<file path="src/rtl/serial_out_scheduler_if.sv">
`default_nettype none
// ============================================================================
//  Module      : serial_out_scheduler_if
//  Description : Requester words/requests, grants and serial line for the
//                two-requester serial output scheduler.
//  Revision    : 1.0 - initial release
// ============================================================================
interface serial_out_scheduler_if #(
    parameter int DATA_W = 8
);
    logic [DATA_W-1:0] data_0;
    logic [DATA_W-1:0] data_1;
    logic              req_0;
    logic              req_1;
    logic              gnt_0;
    logic              gnt_1;
    logic              serial_out;
    logic              serial_valid;
    logic              owner;
    logic              busy;

    // Producer side: presents words and requests, observes grants and the line.
    modport master (
        output data_0, data_1, req_0, req_1,
        input  gnt_0, gnt_1, serial_out, serial_valid, owner, busy
    );

    // Scheduler side.
    modport slave (
        input  data_0, data_1, req_0, req_1,
        output gnt_0, gnt_1, serial_out, serial_valid, owner, busy
    );
endinterface
`default_nettype wire

</file>
<file path="src/rtl/serial_out_scheduler.sv">
`default_nettype none
// ============================================================================
//  Module      : serial_out_scheduler
//  Description : Round-robin two-requester scheduler that serialises the
//                granted word MSB-first, then idles GAP_CYCLES cycles.
//                Define SERIAL_SCHED_PARITY_EN to append an even-parity bit.
//  Revision    : 1.0 - initial release
// ============================================================================
module serial_out_scheduler #(
    parameter int DATA_W     = 8,
    parameter int GAP_CYCLES = 1
) (
    input  wire logic             clock,
    input  wire logic             reset,
    serial_out_scheduler_if.slave bus
);

`ifdef SERIAL_SCHED_PARITY_EN
    localparam int c_FRAME_LEN = DATA_W + 1;
`else
    localparam int c_FRAME_LEN = DATA_W;
`endif
    localparam int c_CNT_W = $clog2(DATA_W + 2);
    localparam logic [c_CNT_W-1:0] c_LAST_BIT = c_CNT_W'(c_FRAME_LEN - 1);
    localparam logic [3:0]         c_GAP_LAST = 4'((GAP_CYCLES == 0) ? 0 : GAP_CYCLES - 1);

    localparam logic [1:0] S_IDLE  = 2'd0;
    localparam logic [1:0] S_SHIFT = 2'd1;
    localparam logic [1:0] S_GAP   = 2'd2;

    logic [1:0]         r_state,        w_state_nxt;
    // Holds the bits still to be sent after the one currently on serial_out.
    logic [DATA_W-1:0]  r_shift,        w_shift_nxt;
    logic [c_CNT_W-1:0] r_bit_cnt,      w_bit_cnt_nxt;
    logic [3:0]         r_gap_cnt,      w_gap_cnt_nxt;
    logic               r_last_grant,   w_last_grant_nxt;
    logic               r_gnt_0,        w_gnt_0_nxt;
    logic               r_gnt_1,        w_gnt_1_nxt;
    logic               r_serial_out,   w_serial_out_nxt;
    logic               r_serial_valid, w_serial_valid_nxt;
    logic               r_owner,        w_owner_nxt;
    logic               r_busy,         w_busy_nxt;
`ifdef SERIAL_SCHED_PARITY_EN
    logic               r_parity,       w_parity_nxt;
    localparam logic [c_CNT_W-1:0] c_LAST_DATA = c_CNT_W'(DATA_W - 1);
`endif

    logic              w_pick_0;
    logic              w_pick_1;
    logic [DATA_W-1:0] w_sel_data;

    // Contention goes to the requester that was not granted last.
    assign w_pick_0   = bus.req_0 & (~bus.req_1 | r_last_grant);
    assign w_pick_1   = bus.req_1 & ~w_pick_0;
    assign w_sel_data = w_pick_0 ? bus.data_0 : bus.data_1;

    always_comb begin
        w_state_nxt        = r_state;
        w_shift_nxt        = r_shift;
        w_bit_cnt_nxt      = r_bit_cnt;
        w_gap_cnt_nxt      = r_gap_cnt;
        w_last_grant_nxt   = r_last_grant;
        w_gnt_0_nxt        = 1'b0;
        w_gnt_1_nxt        = 1'b0;
        w_serial_out_nxt   = 1'b0;
        w_serial_valid_nxt = 1'b0;
        w_owner_nxt        = r_owner;
        w_busy_nxt         = r_busy;
`ifdef SERIAL_SCHED_PARITY_EN
        w_parity_nxt       = r_parity;
`endif
        case (r_state)
            S_IDLE: begin
                if (w_pick_0 || w_pick_1) begin
                    w_state_nxt        = S_SHIFT;
                    w_gnt_0_nxt        = w_pick_0;
                    w_gnt_1_nxt        = w_pick_1;
                    w_owner_nxt        = w_pick_1;
                    w_last_grant_nxt   = w_pick_1;
                    w_shift_nxt        = {w_sel_data[DATA_W-2:0], 1'b0};
                    w_serial_out_nxt   = w_sel_data[DATA_W-1];
                    w_serial_valid_nxt = 1'b1;
                    w_bit_cnt_nxt      = '0;
                    w_busy_nxt         = 1'b1;
`ifdef SERIAL_SCHED_PARITY_EN
                    w_parity_nxt       = ^w_sel_data;
`endif
                end
            end
            S_SHIFT: begin
                if (r_bit_cnt == c_LAST_BIT) begin
                    if (GAP_CYCLES == 0) begin
                        w_state_nxt = S_IDLE;
                        w_busy_nxt  = 1'b0;
                    end else begin
                        w_state_nxt   = S_GAP;
                        w_gap_cnt_nxt = 4'd0;
                    end
                end else begin
                    w_bit_cnt_nxt      = r_bit_cnt + 1'b1;
                    w_shift_nxt        = {r_shift[DATA_W-2:0], 1'b0};
                    w_serial_valid_nxt = 1'b1;
`ifdef SERIAL_SCHED_PARITY_EN
                    w_serial_out_nxt   = (r_bit_cnt == c_LAST_DATA) ? r_parity : r_shift[DATA_W-1];
`else
                    w_serial_out_nxt   = r_shift[DATA_W-1];
`endif
                end
            end
            S_GAP: begin
                if (r_gap_cnt == c_GAP_LAST) begin
                    w_state_nxt = S_IDLE;
                    w_busy_nxt  = 1'b0;
                end else begin
                    w_gap_cnt_nxt = r_gap_cnt + 4'd1;
                end
            end
            default: begin
                w_state_nxt = S_IDLE;
                w_busy_nxt  = 1'b0;
            end
        endcase
    end

    always_ff @(posedge clock or posedge reset) begin
        if (reset) begin
            r_state        <= S_IDLE;
            r_shift        <= '0;
            r_bit_cnt      <= '0;
            r_gap_cnt      <= 4'd0;
            r_last_grant   <= 1'b1;
            r_gnt_0        <= 1'b0;
            r_gnt_1        <= 1'b0;
            r_serial_out   <= 1'b0;
            r_serial_valid <= 1'b0;
            r_owner        <= 1'b0;
            r_busy         <= 1'b0;
`ifdef SERIAL_SCHED_PARITY_EN
            r_parity       <= 1'b0;
`endif
        end else begin
            r_state        <= w_state_nxt;
            r_shift        <= w_shift_nxt;
            r_bit_cnt      <= w_bit_cnt_nxt;
            r_gap_cnt      <= w_gap_cnt_nxt;
            r_last_grant   <= w_last_grant_nxt;
            r_gnt_0        <= w_gnt_0_nxt;
            r_gnt_1        <= w_gnt_1_nxt;
            r_serial_out   <= w_serial_out_nxt;
            r_serial_valid <= w_serial_valid_nxt;
            r_owner        <= w_owner_nxt;
            r_busy         <= w_busy_nxt;
`ifdef SERIAL_SCHED_PARITY_EN
            r_parity       <= w_parity_nxt;
`endif
        end
    end

    assign bus.gnt_0        = r_gnt_0;
    assign bus.gnt_1        = r_gnt_1;
    assign bus.serial_out   = r_serial_out;
    assign bus.serial_valid = r_serial_valid;
    assign bus.owner        = r_owner;
    assign bus.busy         = r_busy;

endmodule
`default_nettype wire

</file>
<file path="src/flat_wrapper.sv">
// flat-port wrapper written by rule: the top's interface ports become plain ports
module serial_out_scheduler_flat 
#(
    parameter int DATA_W     = 8,
    parameter int GAP_CYCLES = 1
)
  (clock, reset, bus_data_0, bus_data_1, bus_req_0, bus_req_1, bus_gnt_0, bus_gnt_1, bus_serial_out, bus_serial_valid, bus_owner, bus_busy);
  serial_out_scheduler_if #(.DATA_W(DATA_W)) bus_i ();
  input  wire logic clock;
  input  wire logic reset;
  input wire logic [$bits(bus_i.data_0)-1:0] bus_data_0;
  input wire logic [$bits(bus_i.data_1)-1:0] bus_data_1;
  input wire logic [$bits(bus_i.req_0)-1:0] bus_req_0;
  input wire logic [$bits(bus_i.req_1)-1:0] bus_req_1;
  output wire logic [$bits(bus_i.gnt_0)-1:0] bus_gnt_0;
  output wire logic [$bits(bus_i.gnt_1)-1:0] bus_gnt_1;
  output wire logic [$bits(bus_i.serial_out)-1:0] bus_serial_out;
  output wire logic [$bits(bus_i.serial_valid)-1:0] bus_serial_valid;
  output wire logic [$bits(bus_i.owner)-1:0] bus_owner;
  output wire logic [$bits(bus_i.busy)-1:0] bus_busy;
  assign bus_i.data_0 = bus_data_0;
  assign bus_i.data_1 = bus_data_1;
  assign bus_i.req_0 = bus_req_0;
  assign bus_i.req_1 = bus_req_1;
  assign bus_gnt_0 = bus_i.gnt_0;
  assign bus_gnt_1 = bus_i.gnt_1;
  assign bus_serial_out = bus_i.serial_out;
  assign bus_serial_valid = bus_i.serial_valid;
  assign bus_owner = bus_i.owner;
  assign bus_busy = bus_i.busy;
  serial_out_scheduler #(.DATA_W(DATA_W), .GAP_CYCLES(GAP_CYCLES)) u_core (.clock(clock), .reset(reset), .bus(bus_i));
endmodule
</file>
<file path="config.mk">
export PLATFORM = asap7
export DESIGN_NAME = serial_out_scheduler_flat
export DESIGN_NICKNAME = d
export VERILOG_FILES = /design/src/rtl/serial_out_scheduler_if.sv /design/src/rtl/serial_out_scheduler.sv /design/src/flat_wrapper.sv
export SDC_FILE = /design/constraint.sdc
export NUM_CORES = 1
export LEC_CHECK = 0
export ABC_AREA = 1
export BUFFER_PORTS_ARGS = -buffer_cell BUFx3_ASAP7_75t_R
export CAP_MARGIN = 20
export CORE_UTILIZATION = 32
export CORNER = TC
export CTS_CLUSTER_DIAMETER = 50
export CTS_CLUSTER_SIZE = 28
export DETAILED_ROUTE_END_ITERATION = 10
export GPL_TIMING_DRIVEN = 0
export SYNTH_ARGS = -nofsm -noshare
export SYNTH_HDL_FRONTEND = slang
export SYNTH_SLANG_ARGS = --single-unit
</file>
<file path="constraint.sdc">
# times in ps, capacitances in fF
create_clock -name clock -period 210 [get_ports clock]
set_input_delay 10.5 -clock clock [delete_from_list [all_inputs] [get_ports clock]]
set_output_delay 10.5 -clock clock [all_outputs]
set_load 1 [all_outputs]
</file>
=== Word-level counts from Yosys, hierarchy flattened ===
Cells that the tools add are included.

* Bits in registers: 25
* Latch bits: 0
* Memory bits (writable): 0
* ROM bits: 0
* Bits of input ports: 20
* Output and inout port bits: 6
* Logic and storage cells: 64
* Memories: 0

* Add/subtract/negate cells: 2
* Multiply operators: 0
* Divide/modulo/power cells: 0
* Order comparisons: 0
* Equality and inequality tests: 8
* Shift-type cells: 0
* Mux-type cells: 27
* Bitwise logic cells: 6
* Reduce and logical (&&, ||, !) cells: 10

{| class="wikitable"
|+ Operator list
! cell !! count
|-
| 8-bit 2-to-1 mux || 3
|-
| 4-bit 2-to-1 mux || 4
|-
| 4-bit case mux with 2 select lines || 2
|-
| 8-bit case mux with 2 select lines || 1
|-
| 3-bit AND reduction || 4
|-
| 1-bit 2-to-1 mux || 10
|-
| 4-bit by 1-bit adder with 4-bit output, second input constant || 2
|-
| 2-bit 2-to-1 mux || 3
|-
| 2-bit by 1-bit != test with 1-bit output, second input constant || 3
|-
| 2-bit case mux with 3 select lines || 1
|-
| 4-bit by 3-bit == test with 1-bit output, second input constant || 1
|-
| 4-bit zero test || 1
|-
| 2-bit != test, second input constant || 2
|-
| 1-bit case mux with 2 select lines || 2
|-
| 2-bit nonzero test || 2
|-
| 1-bit NOT || 3
|-
| 1-bit case mux with 3 select lines || 1
|-
| 1-bit bitwise AND || 2
|-
| 2-bit by 1-bit == test with 1-bit output, second input constant || 1
|-
| 2-bit == test, second input constant || 1
|-
| 2-bit zero test || 1
|-
| 2-bit AND reduction || 1
|-
| 1-bit logical OR || 1
|-
| 1-bit OR || 1
|}

=== Depth between registers and ports, before layout ===
Gate-level depths: netlist (run 1).

* Word-level depth: 8
* Mapped depth: 7
* Mapped depth without buffers: 6

=== Least setup slack after synthesis (run 1) ===
Ideal clock, no wire load.

* Path kind: flip-flop to flip-flop
* Start: register u_core.r_state[0]
* End: register u_core.r_shift[1]
* Setup time: 27.7 ps
* Arrival time: 206.2 ps
* Data required time: 182.3 ps
* Slack: -23.9 ps
* Cell stages (with the launch flop): 7
* Path buffers: 1
* Clock period less this slack: 233.9 ps
* Cell sequence: DFFASRHQNx1 > NAND2x1 > NOR2x2 > BUFx6f > INVx5 > NAND3x1 > OAI21x1

* Cells in the longest elaborated chain, start to end: 3
* Elaborated cells between the ends (all ways): 7
* Classes of those cells: eq/ne: 3; mux: 1; reduce/logical: 3

{| class="wikitable"
|+ RTL lines
! element !! line !! source
|-
| start: declaration || serial_out_scheduler.sv:31 || <nowiki>logic [1:0] r_state, w_state_nxt;</nowiki>
|-
| start signal: assignment || serial_out_scheduler.sv:142 || <nowiki>r_state <= w_state_nxt;</nowiki>
|-
| 2-bit by 1-bit == test with 1-bit output / 2-bit zero test (equally long branches) || serial_out_scheduler.sv:72 || <nowiki>case (r_state)</nowiki>
|-
| 2-bit != test (no line), or another cell as far along || n/a ||
|-
| 3-bit AND reduction (no line) || n/a ||
|-
| end signal: assignment || serial_out_scheduler.sv:143 || <nowiki>r_shift <= w_shift_nxt;</nowiki>
|-
| end: declaration || serial_out_scheduler.sv:33 || <nowiki>logic [DATA_W-1:0] r_shift, w_shift_nxt;</nowiki>
|}

Several ways; a longest one is shown, not always the timed one.
A chain may end at the register's enable or synchronous reset.

=== Final worst setup path (run 1) ===
* Start: register u_core.r_state[0]
* End: register u_core.r_bit_cnt[1]

* Cells in the longest elaborated chain, start to end: 3
* Elaborated cells between the ends (all ways): 7
* Classes of those cells: eq/ne: 3; mux: 1; reduce/logical: 3

{| class="wikitable"
|+ RTL lines
! element !! line !! source
|-
| 2-bit by 1-bit == test with 1-bit output / 2-bit zero test (equally long branches) || serial_out_scheduler.sv:72 ||
|-
| 2-bit != test (no line), or another cell as far along || n/a ||
|-
| 3-bit AND reduction (no line) || n/a ||
|-
| end signal: assignment || serial_out_scheduler.sv:144 || <nowiki>r_bit_cnt <= w_bit_cnt_nxt;</nowiki>
|-
| end: declaration || serial_out_scheduler.sv:34 || <nowiki>logic [c_CNT_W-1:0] r_bit_cnt, w_bit_cnt_nxt;</nowiki>
|}

Several ways; a longest one is shown, not always the timed one.

==> reports/qor.yml, run 1 <==
run_status: "finished with violations"
violations: "negative setup slack"
die_w_um: 10.6
fillers: 397
async_flop_share: 1.00
path_clk_slew_ps: 39
dieArea_um2: 112
netSwitchingPower_uw: 373
clock_power_share: 0.065
synth.most_common_cell: "INVx1"
drt.antenna.violating_nets: 0
max_cap_violations: 0
grt_max_degree: 25
io_buffers: 24
core_um2: 71.4
num_rows: 31
drtIter0Drc: 43
grt_pass1_vias: 1657
netlist_instances: 173
tritoncts: "built"
rsz0062_at_grt: "yes"
drcViolationCount: 0
sequentialPowerShare: 0.260
cp-end-kind: "flop"
grt_remaining_overflow: 0
synth.area.top_cells: "DFFASRHQNx1 (39%), OAI21x1 (17%), NAND3x1 (8.8%)"
irDropWorstVdd_uv: 5130
synth_top_area_cell: "DFFASRHQNx1"
place_congestion: 0.503
hold_violations: 0
critPathLaunchType: "flop"
place_ws_ps: -36.2
fin_crit_ps: 211
wirelength_um: 426
p_sw_frac: 0.443
drive_gt1_frac: 0.376
die_h_um: 10.6
post_synth_num_cell_types: 21
internal-power_uw: 468
critPathMaxFanout: 5
reg2regPathDepth: 7
worstPathRequired_ps: 243
cts_buffer_depth: 2
routedWlPerCell_um: 1.28
hp-class: "primary input to flop"
synth_common_cells: "INVx1 (37), OAI21x1 (34), DFFASRHQNx1 (24)"
finalCritPeriodShare: 1.01
syn_to_final_growth_pct: 44.0
fin_nets: 293
fin_ws_ps: -1.42
synth_top_area_share: 0.385
clk_latency_ps: 49
finalSetupViolations: 4
min_path_cells: 6
insertedDiodeCount: 0
start_util: 0.331
power.leakage_uw: 0.0262
cellPowerDensity_mw_per_mm2: 24700
synthFlopType: "DFFASRHQNx1"
fin_area_um2: 34.0
multi_input_area_um2: 12.3
firstDrtPassIters: 2
placed_area_um2: 28.7
ios: 26
ys_seq_area_frac: 0.385
report.final.slew_viol_count: 0
hpwlAfterDp_um: 301
synth_warnings: 1
grt_pass1_wl_um: 739
critPathKind: "flop to flop"
tns_ps: -4.83
grt_usage: 0.0507
comb_power_share: 0.675
fmax_mhz: 4730
cts_buffers: 3
ys_ff_latch: 24
via_count: 1674
seq_area_um2: 9.10
clock-sinks: 24
netlist_area_um2: 23.6
worstMarginPinSlew_ps: 211
relSlewSlack: 0.341
finalClockSkew_ps: 3.86
cts_root_buffer: "BUFx2"
cts_max_level: 1
total_power_uw: 840
avgSynthCellArea_um2: 0.137
vias_per_cell: 5.03
arrival_ps: 245
per-layer routing:
layer	vias up	routed length, um	global-route usage
M1	708	-	-
M2	897	173	0.113
M3	60	212	0.103
M4	9	31	0.0152
M5	0	8	0.0151
M6	0	0	0
M7	-	0	0
final timing paths:
path | end | slack, ps | from
worst max-delay path | u_core.r_bit_cnt[1]$_DFFE_PP0P_ | -1 | u_core.r_state[0]$_DFFE_PP0P_
worst min-delay path | u_core.r_shift[2]$_DFFE_PP0P_ | 6 | bus_data_1[1]
worst max register to register | u_core.r_bit_cnt[1]$_DFFE_PP0P_ | -1 | u_core.r_state[0]$_DFFE_PP0P_
worst min register to register | u_core.bus.owner$_DFFE_PP0P_ | 54 | u_core.bus.owner$_DFFE_PP0P_
max in group asynchronous | u_core.r_last_grant$_DFFE_PP1P_ | 119 | reset
min in group asynchronous | u_core.bus.serial_out$_DFF_PP0_ | 7 | reset
kinds of logic after synthesis:
family,after synthesis,synth area share
compound gates,51,0.249
simple gates,50,0.245
buf+inv,46,0.112
flops,24,0.385
xor+xnor,1,0.00679
other cells,1,0.00185
worst max-delay path: stages (launching register included):
cell         delay (ps)
DFFASRHQNx1          72
BUFx3                27
NAND2x2              14
NOR2x2               16
BUFx6f               22
NOR2x2               17
INVx5                13
OAI21x1              13
power groups by stage:
| stage | sequential [uW] | clock (uW) | combinational [uW] |
|---|---|---|---|
| after detailed placement | 231 | 0 | 416 |
| after CTS | 219 | 55.6 | 545 |
| final | 219 | 54.8 | 567 |
| after global placement | 231 | 0 | 414 |
| after global routing | 222 | 59.2 | 595 |
| after floorplan | 228 | 0 | 358 |
timing repair:
action	in CTS	in global routing
gates cloned	0	0
hold endpoints to repair	10	0
endpoints found under the setup margin	21	16
hold buffers	22	0
setup buffers	19	7
pin swaps	4	6
gates resized for setup	6	6
placed cells by master (no fill, tap or decap), types with 2 or more instances in the layout:
master / count
BUFx2: 25
INVx1: 37
NAND2x1: 15
BUFx3: 41
NAND2x2: 4
INVx5: 2
BUFx6f: 12
AND2x2: 3
AO21x1: 2
OA21x2: 2
AOI21x1: 12
NAND3x2: 2
OAI21x1: 34
NOR2x2: 5
TIEHIx1: 24
NOR2x1: 9
NAND3x1: 11
DFFASRHQNx1: 24
BUFx12f: 2
flip-flops by register name (all words and copies together), names as in the netlist:
name / count
u_core.r_gap_cnt: 4
u_core.r_state: 2
u_core.bus.busy: 1
u_core.bus.gnt_0: 1
u_core.r_shift: 7
u_core.r_last_grant: 1
u_core.bus.owner: 1
u_core.bus.serial_valid: 1
u_core.bus.gnt_1: 1
u_core.bus.serial_out: 1
u_core.r_bit_cnt: 4
stage by stage:
| stage | hold WS [ps] | std cells | utilization |
|---|---|---|---|
| after global routing | 5.71 | 333 | 0.476 |
| after CTS | 4.02 | 326 | 0.463 |
| after detailed placement | 34.8 | 282 | 0.402 |
| final | 5.90 | 333 | 0.476 |
| after floorplan | 17.0 | 196 | - |
| after global placement | 34.7 | 282 | 0.402 |
cell type report:
type                    instances  area share
plain buffers                   5      0.0249
clock buffers                   3     0.00643
inverters                      41      0.0617
multi-input cells             102       0.361
flip-flops and latches         24       0.267
well taps                      62      0.0532
tie cells                      24      0.0309
repair buffers                 72       0.195
Power figures use the tool's default switching activity.
==> run 2, diff against run 1 <==
--- a/config.mk
+++ b/config.mk
@@ -5,7 +5,6 @@
 export SDC_FILE = /design/constraint.sdc
 export NUM_CORES = 1
 export LEC_CHECK = 0
-export ABC_AREA = 1
 export BUFFER_PORTS_ARGS = -buffer_cell BUFx3_ASAP7_75t_R
 export CAP_MARGIN = 20
 export CORE_UTILIZATION = 32
==> run 2 against run 1 <==
  * The flow still finishes with violations (negative setup slack)
  * Area after synthesis down 17%
  * Clock skew up 0.31 ps
  * Sequential power about the same
  * Final cell count down 15%
  * Clock-buffer cell count up 1
  * Hold slack worse by 4.5 ps
  * Largest cell class is now flip-flops and latches
  * Largest power group unchanged
  * Highest routed layer unchanged
==> reports/qor.yml, run 2 <==
final_cell_mix: "BUFx3 (41), INVx1 (24), DFFASRHQNx1 (24), TIEHIx1 (24), BUFx2 (21)"
post-route-util: 0.475  # -0.00161
finalSetupViolations: 14  # +10
place_congestion: 0.520  # +3.3%
grt_pass1_vias: 1529  # -7.7%
report.final.slew_viol_count: 0  # unchanged
cts_root_buffer: "BUFx2"
syn_to_final_growth_pct: 41.9
finalCritPeriodShare: 1.08  # +0.0687
path_clk_slew_ps: 42  # +2 ps
routedWlPerCell_um: 1.55  # +21%
violations: "negative setup slack"
startpoint: "u_core.r_bit_cnt[0]$_DFFE_PP0P_"
cp-end-kind: "flop"
synth_common_cells: "INVx1 (28), DFFASRHQNx1 (24), OR3x1 (13)"
p_sw_frac: 0.398  # -0.0454
relSlewSlack: 0.332  # -0.00931
worstPathRequired_ps: 243  # about the same
cts_buffer_depth: 2  # unchanged
cts_buffers: 3  # unchanged
insertedDiodeCount: 0  # unchanged
vias_per_cell: 5.79  # +15%
largest_register_ffs: 7  # unchanged
timing.rr.start: "u_core.r_bit_cnt[0]$_DFFE_PP0P_"
synth-adder-area-share: 0  # unchanged
drt.antenna.violating_nets: 0  # unchanged
clock_power_share: 0.098  # +0.033
tns_ps: -119  # -115 ps
layout_commonest_cell: "BUFx3"
max_cap_violations: 0  # unchanged
reg_top3: "u_core.r_shift (7), u_core.r_bit_cnt (4), u_core.r_gap_cnt (4)"
clk_latency_ps: 50  # about the same
fin_hold_ws_ps: 1.45  # -4.45 ps
regMostFlops: "u_core.r_shift"
post_synth_num_cell_types: 26  # +24%
drcViolationCount: 0  # unchanged
sequentialPowerShare: 0.298  # +0.038
reg2regPathDepth: 4  # -3
tritoncts: "built"
num_rows: 28  # -9.7%
synthXorXnorAreaFrac: 0.00815  # +0.00136
cellPowerDensity_mw_per_mm2: 26400  # +6.8%
fillers: 322  # -19%
synth-compound-area-share: 0.273  # +0.0234
core_um2: 58.8  # -18%
fin_nets: 247  # -16%
critPathLaunchType: "flop"
die_h_um: 9.84  # -7.1%
placed_area_um2: 24.5  # -15%
wirelength_um: 438  # +2.8%
ys_ff_latch: 24  # unchanged
power.leakage_uw: 0.0211  # -19%
synth_top_area_share: 0.463  # +0.0774
async_flop_share: 1.00  # unchanged
netlist_instances: 141  # -18%
firstDrtPassIters: 2  # unchanged
fin_crit_ps: 226  # +14.4 ps
worstMarginPinSlew_ps: 214  # +2.98 ps
synth_top_area_cell: "DFFASRHQNx1"
netSwitchingPower_uw: 293  # -21%
hpwlAfterDp_um: 283  # -5.9%
dieArea_um2: 96.8  # -14%
comb_power_share: 0.604  # -0.071
ios: 26  # unchanged
worstSetupEndpoint: "u_core.r_shift[6]$_DFFE_PP0P_"
irDropWorstVdd_uv: 4950  # -3.5%
die_w_um: 9.84  # -7.1%
grt_usage: 0.0558  # +0.00511
hold_violations: 0  # unchanged
grt_remaining_overflow: 0  # unchanged
via_count: 1633  # -2.4%
grt_pass1_wl_um: 708  # -4.2%
r2r_slack_ps: -16  # -14 ps
synthFlopType: "DFFASRHQNx1"
fin_area_um2: 27.9  # -18%
synth.area.top_cells: "DFFASRHQNx1 (46%), INVx1 (6.2%), OAI21x1 (5.9%)"
grt_max_degree: 25  # unchanged
critPathKind: "flop to flop"
synth.most_common_cell: "INVx1"
start_util: 0.335  # +0.00381
drtIter0Drc: 44  # +2.3%
avgSynthCellArea_um2: 0.139  # +2.2%
netlist_area_um2: 19.7  # -17%
critPathMaxFanout: 5  # unchanged
yosys.area_share.simple: 0.157  # -0.0879
fmax_mhz: 4430  # -6.4%
hp-class: "primary input to flop"
internal-power_uw: 443  # -5.2%
io_buffers: 25  # +4.2%
synth_warnings: 1  # unchanged
rsz0062_at_grt: "yes"
run_status: "finished with violations"
fin_ws_ps: -15.8  # -14.4 ps
synth_comb_area_leader: "compound AO/OA/AOI/OAI gates"
clock-sinks: 24  # unchanged
ys_seq_area_frac: 0.463  # +0.0774
finalClockSkew_ps: 4.17  # +0.312 ps
regToRegEndpoint: "u_core.r_shift[6]$_DFFE_PP0P_"
drive_gt1_frac: 0.420  # +0.0440
cts_max_level: 1  # unchanged
arrival_ps: 259  # +14 ps
[run 2: per-stage QoR]
stage	setup slack, ps	cells	power [uW]
6_report	-15.8	282	736
5_1_grt	-20.6	282	766
4_1_cts	-17.0	272	704
3_5_place_dp	-31.4	245	588
3_3_place_gp	-31.7	245	585
2_1_floorplan	-16.8	164	524
[run 2: how the worst min path moves through the flow]
stage	startpoint	slack, ps	cells after the start	endpoint
2_1_floorplan	bus_req_1	12	1	u_core.bus.gnt_1$_DFF_PP0_
5_1_grt	bus_req_1	0.07	4	u_core.r_last_grant$_DFFE_PP1P_
6_report	bus_req_1	1	4	u_core.r_last_grant$_DFFE_PP1P_
3_3_place_gp	bus_req_1	35	2	u_core.bus.gnt_1$_DFF_PP0_
4_1_cts	bus_data_0[3]	0.02	4	u_core.r_shift[4]$_DFFE_PP0P_
3_5_place_dp	bus_req_1	35	2	u_core.bus.gnt_1$_DFF_PP0_
[run 2: worst max-delay path, cell delays in order (launching register included)]
cell and delay [ps]:
DFFASRHQNx1 78, OR3x1 43, OA211x2 43, OR3x1 35
OAI21x1 10
[run 2: area by class of cell]
class | instances | area, um2 | share of cell area
flip-flops and latches | 24 | 9.10 | 0.326
multi-input cells | 82 | 8.81 | 0.316
repair buffers | 58 | 4.97 | 0.178
well taps | 56 | 1.63 | 0.0585
inverters | 28 | 1.30 | 0.0465
tie cells | 24 | 1.05 | 0.0376
plain buffers | 6 | 0.656 | 0.0235
clock buffers | 4 | 0.394 | 0.0141
[run 2: what timing repair did]
item | 4_1_cts | 5_1_grt
pin swaps | 9 | 8
setup buffers | 11 | 5
resized for setup | 6 | 7
gates cloned | 1 | 2
endpoints found under the hold margin | 10 | 3
endpoints found under the setup margin | 18 | 15
hold buffers | 12 | 3
[run 2: logic make-up (layout without fill, tap and decap cells)]
family	after synthesis	after routing
AO/OA/AOI/OAI	46	47
XOR/XNOR	1	1
buffers and inverters	35	96
flip-flops	24	24
other	1	24
AND/OR/NAND/NOR	34	34
[run 2: per-layer routing]
metal	vias to the layer above	wire length, um	GRT usage
M1	636	-	-
M2	912	171	0.119
M3	70	217	0.117
M4	15	36	0.0221
M5	0	12	0.0130
M6	0	0	0
M7	-	0	0
[run 2: power by group through the flow]
stage	Clock (uW)	Combinational, uW	Sequential (uW)
6_report	72.2	444	220
5_1_grt	77.4	467	222
4_1_cts	72.9	410	221
3_5_place_dp	0	362	226
3_3_place_gp	0	359	226
2_1_floorplan	0	303	221
==> run 3, diff against run 2 <==
--- a/config.mk
+++ b/config.mk
@@ -13,6 +13,8 @@
 export CTS_CLUSTER_SIZE = 28
 export DETAILED_ROUTE_END_ITERATION = 10
 export GPL_TIMING_DRIVEN = 0
+export PLACE_DENSITY = 0.53
+export RECOVER_POWER = 25
 export SYNTH_ARGS = -nofsm -noshare
 export SYNTH_HDL_FRONTEND = slang
 export SYNTH_SLANG_ARGS = --single-unit
==> run 3 against run 2 <==
  * Critical path depth grew 1
  * The flow still finishes with violations (negative setup slack)
  * Largest power group unchanged
  * Via count shrank 2.3%
  * Flip-flop and latch count is the same
  * Hold slack gained 1.2 ps
  * First-iteration DRC count shrank 77%
==> reports/qor.yml, run 3 (synthesis results as in run 2) <==
cp-end-kind: "flop"
hold_violations: 0  # unchanged
critPathMaxFanout: 5  # unchanged
vias_per_cell: 5.74  # -0.86%
finalClockSkew_ps: 6.10  # +1.92 ps
max_cap_violations: 0  # unchanged
fin_ws_ps: -19.3  # -3.50 ps
die_w_um: 9.84  # unchanged
fin_crit_ps: 229  # +3.50 ps
drtIter0Drc: 10  # -77%
fmax_mhz: 4360  # -1.5%
die_h_um: 9.84  # unchanged
violations: "negative setup slack"
relSlewSlack: 0.327  # -0.00463
cpPeakStageDelay_ps: 71  # -7 ps
run_status: "finished with violations"
grt_remaining_overflow: 0  # unchanged
slowest_stage: "DFFASRHQNx1"
grt_pass1_vias: 1603  # +4.8%
critPathLaunchType: "flop"
tritoncts: "built"
reg2regPathDepth: 5  # +1
insertedDiodeCount: 0  # unchanged
clock-sinks: 24  # unchanged
path_clk_slew_ps: 44  # +3 ps
report.final.slew_viol_count: 0  # unchanged
drcViolationCount: 0  # unchanged
worstSetupEndpoint: "u_core.r_shift[2]$_DFFE_PP0P_"
grt_pass1_wl_um: 703  # -0.71%
grt_usage: 0.0551  # -0.000705
regToRegEndpoint: "u_core.r_shift[2]$_DFFE_PP0P_"
cts_root_buffer: "BUFx2"
routedWlPerCell_um: 1.52  # -2.3%
place_congestion: 0.525  # +1.0%
largest_register_ffs: 7  # unchanged
final_cell_mix: "BUFx3 (35), INVx1 (24), DFFASRHQNx1 (24), TIEHIx1 (24), BUFx2 (22)"
crit_chain: "OR3x1 > OA211x2 > BUFx6f > OR3x1 > OAI21x1"
clk_latency_ps: 51  # about the same
cellPowerDensity_mw_per_mm2: 26600  # +0.74%
wirelength_um: 422  # -3.7%
io_buffers: 25  # unchanged
ios: 26  # unchanged
place_ws_ps: -31.3  # +0.152 ps
reg_top3: "u_core.r_shift (7), u_core.r_bit_cnt (4), u_core.r_gap_cnt (4)"
power.leakage_uw: 0.0203  # -3.8%
timing.rr.start: "u_core.r_bit_cnt[2]$_DFFE_PP0P_"
finalCritPeriodShare: 1.09  # +0.0166
regMostFlops: "u_core.r_shift"
grt_max_degree: 25  # unchanged
cts_max_level: 1  # unchanged
irDropWorstVdd_uv: 4700  # -5.1%
finalSetupViolations: 15  # +1
layout_commonest_cell: "BUFx3"
num_rows: 28  # unchanged
firstDrtPassIters: 2  # unchanged
total_power_uw: 731  # -0.73%
dieArea_um2: 96.8  # unchanged
start_util: 0.335  # unchanged
worstMarginPinSlew_ps: 215  # +1.48 ps
syn_to_final_growth_pct: 39.8
drt.antenna.violating_nets: 0  # unchanged
critPathKind: "flop to flop"
crit_path_frequent_cell: "OR3x1"
r2r_slack_ps: -19  # -3 ps
drive_gt1_frac: 0.405  # -0.0149
worstPathRequired_ps: 243  # about the same
fin_nets: 243  # -1.6%
cts_buffer_depth: 2  # unchanged
cts_buffers: 3  # unchanged
core_um2: 58.8  # unchanged
via_count: 1596  # -2.3%
hp-class: "primary input to flop"
arrival_ps: 262  # +4 ps
rsz0062_at_grt: "yes"
hpwlAfterDp_um: 300  # +5.7%
startpoint: "u_core.r_bit_cnt[2]$_DFFE_PP0P_"
## run 3: layout make-up
type	instances	area, um2
buffer	7	0.744
clock buffer	3	0.219
clock inverter	1	0.0729
fill	315	31.3
inverter	28	1.28
multi-input combinational	81	8.68
sequential	24	9.10
tap	56	1.63
tie	24	1.05
timing repair buffer	54	4.72
## run 3: where the power goes
group	total [uW]	switching, uW	internal [uW]
logic	456	225	231
registers	216	27.5	188
clock network	59.7	42.7	16.9
total	731	295	436
## run 3: through the flow
stage | cells | setup TNS (ps) | hold slack [ps] | cell area, um2 | utilization
final | 278 | -174 | 2.68 | 27.5 | 0.468
after global routing | 278 | -250 | 0.953 | 27.5 | 0.468
after CTS | 274 | -156 | 0.235 | 27.2 | 0.462
after detailed placement | 245 | -259 | 34.4 | 24.5 | 0.417
after global placement | 245 | -258 | 34.3 | 24.5 | 0.417
after floorplan | 164 | -125 | 12.1 | 20.7 | -
## run 3: how the worst min path moves through the flow
stage,from,endpoint,slack (ps),depth (start not counted)
floorplan,bus_req_1,u_core.bus.gnt_1$_DFF_PP0_,12,1
global placement,bus_req_1,u_core.bus.gnt_1$_DFF_PP0_,34,2
detailed placement,bus_req_1,u_core.bus.gnt_1$_DFF_PP0_,34,2
CTS,bus_req_1,u_core.r_last_grant$_DFFE_PP1P_,0.2,4
global route,bus_req_1,u_core.r_last_grant$_DFFE_PP1P_,1,4
finish,bus_req_1,u_core.r_last_grant$_DFFE_PP1P_,3,4
## run 3: critical path: cells and delay by family (launching register included)
family,cells,cell delay (ps)
AND/OR/NAND/NOR,2,71
flip-flops,1,71
AO/OA/AOI/OAI,2,46
buffers and inverters,1,22
## run 3: timing repair
action / 4_1_cts / 5_1_grt
setup endpoints to repair: 16 / 17
gates cloned: 0 / 2
pin swaps: 1 / 5
endpoints found under the hold margin: 11 / 0
setup buffers: 11 / 2
gates resized for setup: 6 / 2
hold buffers: 14 / 0
## run 3: per-layer routing
layer | vias to the layer above | track usage | wire length [um]
M1 | 625 | - | -
M2 | 893 | 0.119 | 169
M3 | 65 | 0.115 | 209
M4 | 13 | 0.0158 | 31
M5 | 0 | 0.0173 | 12
M6 | 0 | 0 | 0
M7 | - | 0 | 0
